$ cat src/rtl/pim_job_arbiter_pkg.sv
// Shared types for the PIM job arbiter: address width, default requester count
// and the arbiter FSM encoding.
package pim_job_arbiter_pkg;

  localparam int LEN         = 32;
  localparam int PIM_NUM_REQ = 4;

  typedef enum logic [1:0] {
    IDLE  = 2'd0,
    ISSUE = 2'd1,
    WAIT  = 2'd2,
    RESP  = 2'd3
  } arb_state_t;

endpackage

$ cat src/rtl/pim_job_arbiter_rr_select.sv
// Round-robin selector: first valid requester searched upward from (last_i + 1)
// modulo NUM_REQ. Purely combinational.
module rr_select
  import pim_job_arbiter_pkg::*;
#(
  parameter  int NUM_REQ = PIM_NUM_REQ,
  localparam int IDXW    = $clog2(NUM_REQ)
) (
  input  logic [NUM_REQ-1:0] valid_i,
  input  logic [IDXW-1:0]    last_i,
  output logic [NUM_REQ-1:0] grant_o,
  output logic [IDXW-1:0]    idx_o,
  output logic               any_o
);

  int            cand;
  logic [IDXW-1:0] cand_idx;

  always_comb begin
    grant_o  = '0;
    idx_o    = '0;
    any_o    = 1'b0;
    cand     = 0;
    cand_idx = '0;
    for (int k = 1; k <= NUM_REQ; k++) begin
      cand     = (int'(last_i) + k) % NUM_REQ;
      cand_idx = IDXW'(cand);
      if (!any_o && valid_i[cand_idx]) begin
        any_o             = 1'b1;
        idx_o             = cand_idx;
        grant_o[cand_idx] = 1'b1;
      end
    end
  end

endmodule

$ cat src/rtl/pim_job_arbiter.sv
// Round-robin job arbiter in front of a shared matrix engine.
// Optional WAIT watchdog enabled by defining PIM_ARB_TIMEOUT_EN.
//
// state | meaning
// IDLE  | grant one requester, latch its addresses and index
// ISSUE | one-cycle eng_start to the engine
// WAIT  | engine running; only here is eng_done honoured
// RESP  | one-cycle req_done (and req_err on watchdog expiry) to the owner
module pim_job_arbiter
  import pim_job_arbiter_pkg::*;
#(
  parameter  int NUM_REQ        = PIM_NUM_REQ,
  parameter  int TIMEOUT_CYCLES = 1024,
  localparam int IDXW           = $clog2(NUM_REQ)
) (
  input  logic                          clk,
  input  logic                          rst,
  input  logic [NUM_REQ-1:0]            req_valid,
  input  logic [NUM_REQ-1:0][LEN-1:0]   req_src1_addr,
  input  logic [NUM_REQ-1:0][LEN-1:0]   req_src2_addr,
  input  logic [NUM_REQ-1:0][LEN-1:0]   req_dst_addr,
  output logic [NUM_REQ-1:0]            req_ready,
  output logic [NUM_REQ-1:0]            req_done,
  output logic [NUM_REQ-1:0]            req_err,
  output logic                          eng_start,
  output logic [LEN-1:0]                eng_src1_addr,
  output logic [LEN-1:0]                eng_src2_addr,
  output logic [LEN-1:0]                eng_dst_addr,
  input  logic                          eng_done,
  output logic                          busy,
  output logic [IDXW-1:0]               owner
);

  if (NUM_REQ < 2 || NUM_REQ > 8 || TIMEOUT_CYCLES < 2) begin : g_param_check
    $error("pim_job_arbiter: NUM_REQ must be 2..8 and TIMEOUT_CYCLES >= 2");
  end

  arb_state_t      state_q, state_d;
  logic [IDXW-1:0] owner_q, owner_d;
  logic [IDXW-1:0] last_q, last_d;
  logic [LEN-1:0]  src1_q, src1_d;
  logic [LEN-1:0]  src2_q, src2_d;
  logic [LEN-1:0]  dst_q, dst_d;

  logic [NUM_REQ-1:0] rr_grant;
  logic [IDXW-1:0]    rr_idx;
  logic               rr_any;
  logic [NUM_REQ-1:0] owner_oh;
  logic               tmo_hit;

  rr_select #(.NUM_REQ(NUM_REQ)) u_rr_select (
    .valid_i (req_valid),
    .last_i  (last_q),
    .grant_o (rr_grant),
    .idx_o   (rr_idx),
    .any_o   (rr_any)
  );

  always_ff @(posedge clk or negedge rst) begin
    if (!rst) begin
      state_q <= IDLE;
      owner_q <= '0;
      last_q  <= IDXW'(NUM_REQ - 1);
      src1_q  <= '0;
      src2_q  <= '0;
      dst_q   <= '0;
    end else begin
      state_q <= state_d;
      owner_q <= owner_d;
      last_q  <= last_d;
      src1_q  <= src1_d;
      src2_q  <= src2_d;
      dst_q   <= dst_d;
    end
  end

  always_comb begin
    state_d = state_q;
    owner_d = owner_q;
    last_d  = last_q;
    src1_d  = src1_q;
    src2_d  = src2_q;
    dst_d   = dst_q;
    case (state_q)
      IDLE: begin
        if (rr_any) begin
          state_d = ISSUE;
          owner_d = rr_idx;
          src1_d  = req_src1_addr[rr_idx];
          src2_d  = req_src2_addr[rr_idx];
          dst_d   = req_dst_addr[rr_idx];
        end
      end
      ISSUE: state_d = WAIT;
      WAIT: begin
        if (eng_done || tmo_hit) state_d = RESP;
      end
      RESP: begin
        state_d = IDLE;
        last_d  = owner_q;
      end
      default: state_d = IDLE;
    endcase
  end

  assign owner_oh      = NUM_REQ'(1) << owner_q;
  assign req_ready     = (state_q == IDLE) ? rr_grant : '0;
  assign req_done      = (state_q == RESP) ? owner_oh : '0;
  assign eng_start     = (state_q == ISSUE);
  assign busy          = (state_q != IDLE);
  assign owner         = owner_q;
  assign eng_src1_addr = src1_q;
  assign eng_src2_addr = src2_q;
  assign eng_dst_addr  = dst_q;

`ifdef PIM_ARB_TIMEOUT_EN
  localparam int CW = $clog2(TIMEOUT_CYCLES);

  logic [CW-1:0] tmo_q, tmo_d;
  logic          err_q, err_d;

  // Loaded in ISSUE so the terminal count lands on the TIMEOUT_CYCLES-th WAIT cycle.
  assign tmo_hit = (state_q == WAIT) && (tmo_q == '0);

  always_comb begin
    tmo_d = '0;
    if (state_q == ISSUE) begin
      tmo_d = CW'(TIMEOUT_CYCLES - 1);
    end else if (state_q == WAIT && tmo_q != '0) begin
      tmo_d = tmo_q - CW'(1);
    end
  end

  always_comb begin
    err_d = err_q;
    if (state_q == IDLE) begin
      err_d = 1'b0;
    end else if (state_q == WAIT && !eng_done && tmo_hit) begin
      err_d = 1'b1;
    end
  end

  always_ff @(posedge clk or negedge rst) begin
    if (!rst) begin
      tmo_q <= '0;
      err_q <= 1'b0;
    end else begin
      tmo_q <= tmo_d;
      err_q <= err_d;
    end
  end

  assign req_err = (state_q == RESP && err_q) ? owner_oh : '0;
`else
  assign tmo_hit = 1'b0;
  assign req_err = '0;
`endif

endmodule

$ cat config.mk
export PLATFORM = ihp-sg13g2
export DESIGN_NAME = pim_job_arbiter
export DESIGN_NICKNAME = d
export VERILOG_FILES = /design/src/rtl/pim_job_arbiter_pkg.sv /design/src/rtl/pim_job_arbiter_rr_select.sv /design/src/rtl/pim_job_arbiter.sv
export SDC_FILE = /design/constraint.sdc
export NUM_CORES = 1
export LEC_CHECK = 0
export BUFFER_PORTS_ARGS = -buffer_cell sg13g2_buf_2
export CAP_MARGIN = 20
export CORE_MARGIN = 24
export CORE_UTILIZATION = 30
export CTS_CLUSTER_SIZE = 6
export DETAILED_ROUTE_END_ITERATION = 8
export PLACE_DENSITY_LB_ADDON = 0.2
export SLEW_MARGIN = 20
export SYNTH_ARGS = -nofsm -noshare
export SYNTH_HDL_FRONTEND = slang
export SYNTH_HIERARCHICAL = 1
export SYNTH_SLANG_ARGS = --single-unit
$ cat constraint.sdc
create_clock -name clk -period 1.9 [get_ports clk]
set_input_delay 0.38 -clock clk [delete_from_list [all_inputs] [get_ports clk]]
set_output_delay 0.38 -clock clk [all_outputs]
set_load 0.01 [all_outputs]
==> metrics.txt, run 1 <==
number of cells on the critical path=9; sequential element share of the synthesized area=0.431; Final Setup Violations=0; hold path cells=3; number of maximum-capacitance constraint violations=0; clock network latency to the later pin of the worst-skew pair=0.30 ns; starting density of the core=0.307; clock-pin slew reported for the worst setup and hold paths after clock tree synthesis=0.03 ns; Hold Vio Cnt, Final=0; Metal4 wire length=235 um; synthesized netlist cell count=395; area growth from synthesis to final layout=47.6%; data required time at the worst endpoint=2.08 ns; number of clock buffers inserted by TritonCTS=17; standard cell with the maximum stage delay on the critical path=mux4_1; count of synthesis-stage warnings from yosys=4; leading cell type in the layout, fill and taps excluded=buf_2; setup TNS=0 ns; Final #Nets=1337; remaining global-route overflow=0; top cell type by total area after synthesis=dfrbpq_1; I/O pin total=503; CTS Hold Bufs=0; routed length per placed instance=41.7 um; Buffers on Ports=498; unrepaired setup endpoints after global routing=no; count of clock tree sinks=102; Critical Setup Path Class=flop to flop; 1st-iter DRT viols=184; worst hold path type=primary input to flop; pins over their fanout limit=1; total leakage power=1.44 uW; maximum level of the CTS H-tree=4; clk root buf=buf_8; power density relative to cell area=740 nW/um^2; number of iterations in the first detailed-routing pass=4; total routed wire length on the Metal2 layer=18300 um; pin count of the biggest net entering global routing=17; cell-by-cell trace of the critical path=inv_1 -> buf_1 -> nand2_1 -> a21oi_1 -> o21ai_1 -> buf_8 -> buf_1 -> mux4_1 -> mux2_1; Die Ht=245 um; Critical Path End Type=flop; final routed DRC violation total=0; Setup Fix Bufs, Post-CTS=0; startpoint types=flop; clock tree from TritonCTS=done; Final Max Slew Viols=0; Metal3 wirelength from detailed routing=21200 um; per-cell via count in the routed design=5.62; placeable core area=37800 sq um; global-route wire length before repair=53700 um; Antenna Diode Count=0; actual slew at the worst max-slew pin=0.251 ns; TAP cells=0; Util after Layout=0.452; biggest cell delay along the critical path=0.30 ns; fmax=0.633 GHz; maximum number of buffers from clock root to sink=2; HPWL after detailed placement=35000 um; area share of the largest cell type after synthesis=0.431; Final Critical Period=1.58 ns; final antenna-violating net count=0; Chip Width=245 um; outcome=finished, violations left; arrival time at the worst endpoint=1.76 ns; gp weighted congestion=0.643; global-route total usage across every layer=0.0839; number of distinct library cells after synthesis=27; wirelength, routed=39800 um; number of buffers and inverters on the critical path=4; most repeated library cell on the critical path=buf_1; Total Die Area=59900 sq um; most common flop cell mapped by yosys=dfrbpq_1; quantity of gates resized following cts=0; Final Skew=0.00815 ns; share of final-layout standard cells stronger than drive strength 1=0.586; antenna violations before repair=0; category of cells accounting for the largest share of critical-path delay=buffers and inverters; cell row count=51; synthesis-stage register bit count=102; Tcrit/Tclk final=0.832; most used cells in the layout excluding fill and tap cells=buf_2, dfrbpq_1, mux2_1; maximum vdd ir drop=6910 uV; cell count of the worst reg-to-reg path=9; dominant cells by area after synthesis=dfrbpq_1, mux4_1, mux2_1; number of global-route vias before repair=6404; maximum fanout along the worst path=7; average cell area after synthesis=29.4 sq um; violated checks=fanout limit; area of the mapped netlist=11600 sq um; worst slew slack as a fraction of its limit=0.900; via count=5357
-- Yosys cell counts (3+ instances only) --
cell type and instances:
a221oi_1 3, buf_4 9, nand2_1 8, nand2b_1 3
a21oi_1 5, nor3_1 3, buf_1 10, buf_2 10
mux2_1 98, dfrbpq_1 102, buf_8 9, nor2_1 4
mux4_1 96, and2_1 5, inv_1 8, buf_16 3
nor2b_1 3, o21ai_1 5, a21o_1 3
-- power breakdown --
group / switching, uW / internal (uW)
combinational: 2220 / 3670
clock: 658 / 1280
sequential: 367 / 4470
-- worst min-delay path: cells and delay by family --
family | cells | cell delay (ns)
buf+inv | 1 | 0.06
compound gates | 1 | 0.05
simple gates | 1 | 0.04
-- logic make-up (layout without fill, tap and decap cells) --
kind of cell / after synthesis / count (layout) / share of synthesized area
muxes: 195 / 195 / 0.470
DFF: 102 / 102 / 0.431
buffers and inverters: 49 / 605 / 0.0591
and+or+nand+nor: 30 / 30 / 0.0225
AOI/OAI and AO/OA: 17 / 17 / 0.0158
other: 1 / 4 / 0.000625
xor gates and xnor gates: 1 / 1 / 0.00125
-- metal layers --
| layer | up-vias | part of all wire | track usage |
|---|---|---|---|
| Metal1 | 2867 | - | - |
| Metal2 | 2452 | 0.46 | 0.176 |
| Metal3 | 36 | 0.53 | 0.161 |
| Metal4 | 2 | 0.0059 | 0 |
| Metal5 | - | 0.000050 | 0 |
-- per-stage QoR --
stage | area (sq um) | hold slack [ns] | setup WS (ns) | total power [uW] | std cells
detailed placement | 16300 | 0.280 | 0.120 | 10900 | 927
global placement | 16300 | 0.279 | 0.132 | 10800 | 927
finish | 17100 | 0.256 | 0.319 | 12700 | 954
floorplan | 11600 | 0.263 | 0.341 | 8950 | 398
CTS | 17100 | 0.223 | 0.318 | 12800 | 954
global route | 17100 | 0.227 | 0.173 | 13300 | 954
-- final cells by class --
| class | count | area [sq um] |
|---|---|---|
| Tie cell | 4 | 29.0 |
| Multi-Input combinational cell | 243 | 5910 |
| Timing Repair Buffer | 570 | 5340 |
| Sequential cell | 102 | 5000 |
| Inverter | 8 | 43.5 |
| Clock inverter | 10 | 54.4 |
| Fill cell | 2218 | 20700 |
| Clock buffer | 17 | 749 |
-- worst paths after layout --
| path | start | endpoint | slack [ns] |
|---|---|---|---|
| min reg2reg | last_q[0] | last_q[0] | 0.28 |
| max in group asynchronous | rst | eng_dst_addr[28] | 1.13 |
| min in group asynchronous | rst | eng_src1_addr[17] | 0.29 |
| max reg2reg | last_q[1] | eng_src2_addr[15] | 0.32 |
| min | eng_done | state_q[0] | 0.26 |
| max | last_q[1] | eng_src2_addr[15] | 0.32 |
-- flip-flops by register name (all words and copies together), names as in the netlist --
signal	flops
last_q	2
eng_src2_addr	32
eng_src1_addr	32
owner	2
eng_dst_addr	32
state_q	2
(Power assumes the default switching activity.)
==> run 2, diff against run 1 <==
- clock period: 1.9 -> 1.6 ns (I/O delays scaled with it)
==> run 2 against run 1 <==
  * The run still ends with fanout limit unresolved
  * First-iteration DRC count grew 15%
  * Clock power grew 19%
  * Highest routed layer is now Metal4
  * Count of clock-buffer cells in the layout is the same
  * Sequential share of layout area shrank 0.78 points
  * Critical path depth shrank 2
  * Final cell count grew 2.5%
  * Sequential power grew 19%
  * Sequential cell count is the same
  * Cell area grew 2.8%
==> metrics.txt, run 2 (synthesis gave the netlist of run 1 again) <==
unrepaired setup endpoints after global routing=no; R2R Path End=eng_src2_addr[5]; Final Skew=0.00511 ns (-0.00305 ns); number of maximum-capacitance constraint violations=0 (unchanged); remaining global-route overflow=0 (unchanged); maximum vdd ir drop=7640 uV (+11%); worst slack at placement=-0.0891 ns (-0.209 ns); clk root buf=buf_8; arrival time at the worst endpoint=1.14 ns (-0.62 ns); 1st-iter DRT viols=212 (+15%); power density relative to cell area=878 nW/um^2 (+19%); number of clock buffers inserted by TritonCTS=17 (unchanged); maximum level of the CTS H-tree=4 (unchanged); gp weighted congestion=0.642 (-0.16%); placeable core area=37800 sq um (unchanged); number of global-route vias before repair=6470 (+1.0%); Critical Setup Path Class=flop to output port; HPWL after detailed placement=36100 um (+3.1%); leading cell type in the layout, fill and taps excluded=buf_2; Final Setup Violations=0 (unchanged); setup TNS=0 ns (unchanged); fmax=0.685 GHz; worst hold path type=primary input to flop; final antenna-violating net count=0 (unchanged); quantity of gates resized following cts=0 (unchanged); global-route wire length before repair=55200 um (+2.7%); Die Ht=245 um (unchanged); clock-pin slew reported for the worst setup and hold paths after clock tree synthesis=0.03 ns (about the same); I/O pin total=503 (unchanged); Util after Layout=0.465 (+0.0125); Final Critical Period=1.46 ns; reg-to-reg slack, setup=0.16 ns (-0.16 ns); TAP cells=0 (unchanged); number of iterations in the first detailed-routing pass=4 (unchanged); total power consumption of the routed design=15400 uW (+22%); area growth from synthesis to final layout=51.6%; final-layout fill cell count=2181 (-1.7%); Min-Delay Startpoint=eng_done; final routed DRC violation total=0 (unchanged); via count=5505 (+2.8%); Final #Nets=1361 (+1.8%); maximum number of buffers from clock root to sink=2 (unchanged); outcome=finished, violations left; Hold Crit Endpoint=state_q[0]; Worst Setup Slack, final=0.140 ns (-0.180 ns); violated checks=fanout limit; Antenna Diode Count=0 (unchanged); CTS Hold Bufs=0 (unchanged); starting density of the core=0.307 (unchanged); count of clock tree sinks=102 (unchanged); clock tree from TritonCTS=done; Hold Vio Cnt, Final=0 (unchanged); pin count of the biggest net entering global routing=17 (unchanged); routed length per placed instance=41.7 um (+0.11%); actual slew at the worst max-slew pin=0.239 ns (-0.0126 ns); pins over their fanout limit=1 (unchanged); Critical Path End Type=output port; worst slew slack as a fraction of its limit=0.905 (+0.00501); hold path cells=3 (unchanged); clock network latency to the later pin of the worst-skew pair=0.30 ns (about the same); data required time at the worst endpoint=1.28 ns (-0.80 ns); Total Die Area=59900 sq um (unchanged); launch instance of the worst register-to-register path=last_q[1]; cell count of the worst reg-to-reg path=9 (unchanged); share of final-layout standard cells stronger than drive strength 1=0.587 (+0.000958); maximum fanout along the worst path=8 (+1); Tcrit/Tclk final=0.913; startpoint types=flop; most used cells in the layout excluding fill and tap cells=buf_2, dfrbpq_1, mux2_1; per-cell via count in the routed design=5.63 (+0.24%); cell row count=51 (unchanged); wirelength, routed=40800 um (+2.6%); Buffers on Ports=498 (unchanged); global-route total usage across every layer=0.0860 (+0.00214); Final Max Slew Viols=0 (unchanged); total leakage power=1.42 uW (-1.1%); Chip Width=245 um (unchanged); antenna violations before repair=0 (unchanged); Setup Fix Bufs, Post-CTS=0 (unchanged)
[run 2: worst max-delay path, stage by stage (launching register included)]
cell and delay (ns):
dfrbpq_1 0.17, inv_2 0.07, buf_4 0.13, nand2_1 0.07, a21o_1 0.12, a21oi_1 0.09, and2_1 0.10, buf_2 0.10
[run 2: cell type report]
class,instances,area (sq um),area share
Timing Repair Buffer,594,5800,0.330
Sequential cell,102,5000,0.284
Multi-Input combinational cell,243,5910,0.336
Clock buffer,17,749,0.0426
Tie cell,4,29.0,0.00165
Clock inverter,10,54.4,0.00309
Inverter,8,47.2,0.00268
[run 2: how the worst max path moves through the flow]
stage	to	slack [ns]	depth (start not counted)	startpoint
final	req_ready[1]	0.14	7	last_q[1]
after global routing	req_ready[0]	0.03	7	last_q[0]
after CTS	eng_dst_addr[14]	0.06	9	last_q[1]
after detailed placement	eng_dst_addr[14]	-0.09	11	req_valid[1]
after global placement	eng_dst_addr[18]	-0.06	10	req_valid[1]
after floorplan	eng_src1_addr[0]	0.10	9	req_valid[1]
[run 2: per-layer routing]
metal   share of wire  wire, um  up-vias  GRT usage
Metal1              -         -     2924          -
Metal5              0         0        -          0
Metal4         0.0048       197        0   0.000367
Metal3           0.54     22100       32      0.167
Metal2           0.45     18500     2549      0.177
[run 2: report_power, final]
part / switching (uW) / internal [uW] / total (uW)
logic: 2710 / 4670 / 7380
registers: 441 / 5310 / 5760
clock network: 792 / 1520 / 2310
[run 2: metrics by stage]
step / cells / hold slack [ns] / instance area, sq um
floorplan: 398 / 0.263 / 11600
global placement: 950 / 0.283 / 16800
detailed placement: 951 / 0.284 / 16800
CTS: 978 / 0.191 / 17600
global route: 978 / 0.192 / 17600
finish: 978 / 0.205 / 17600
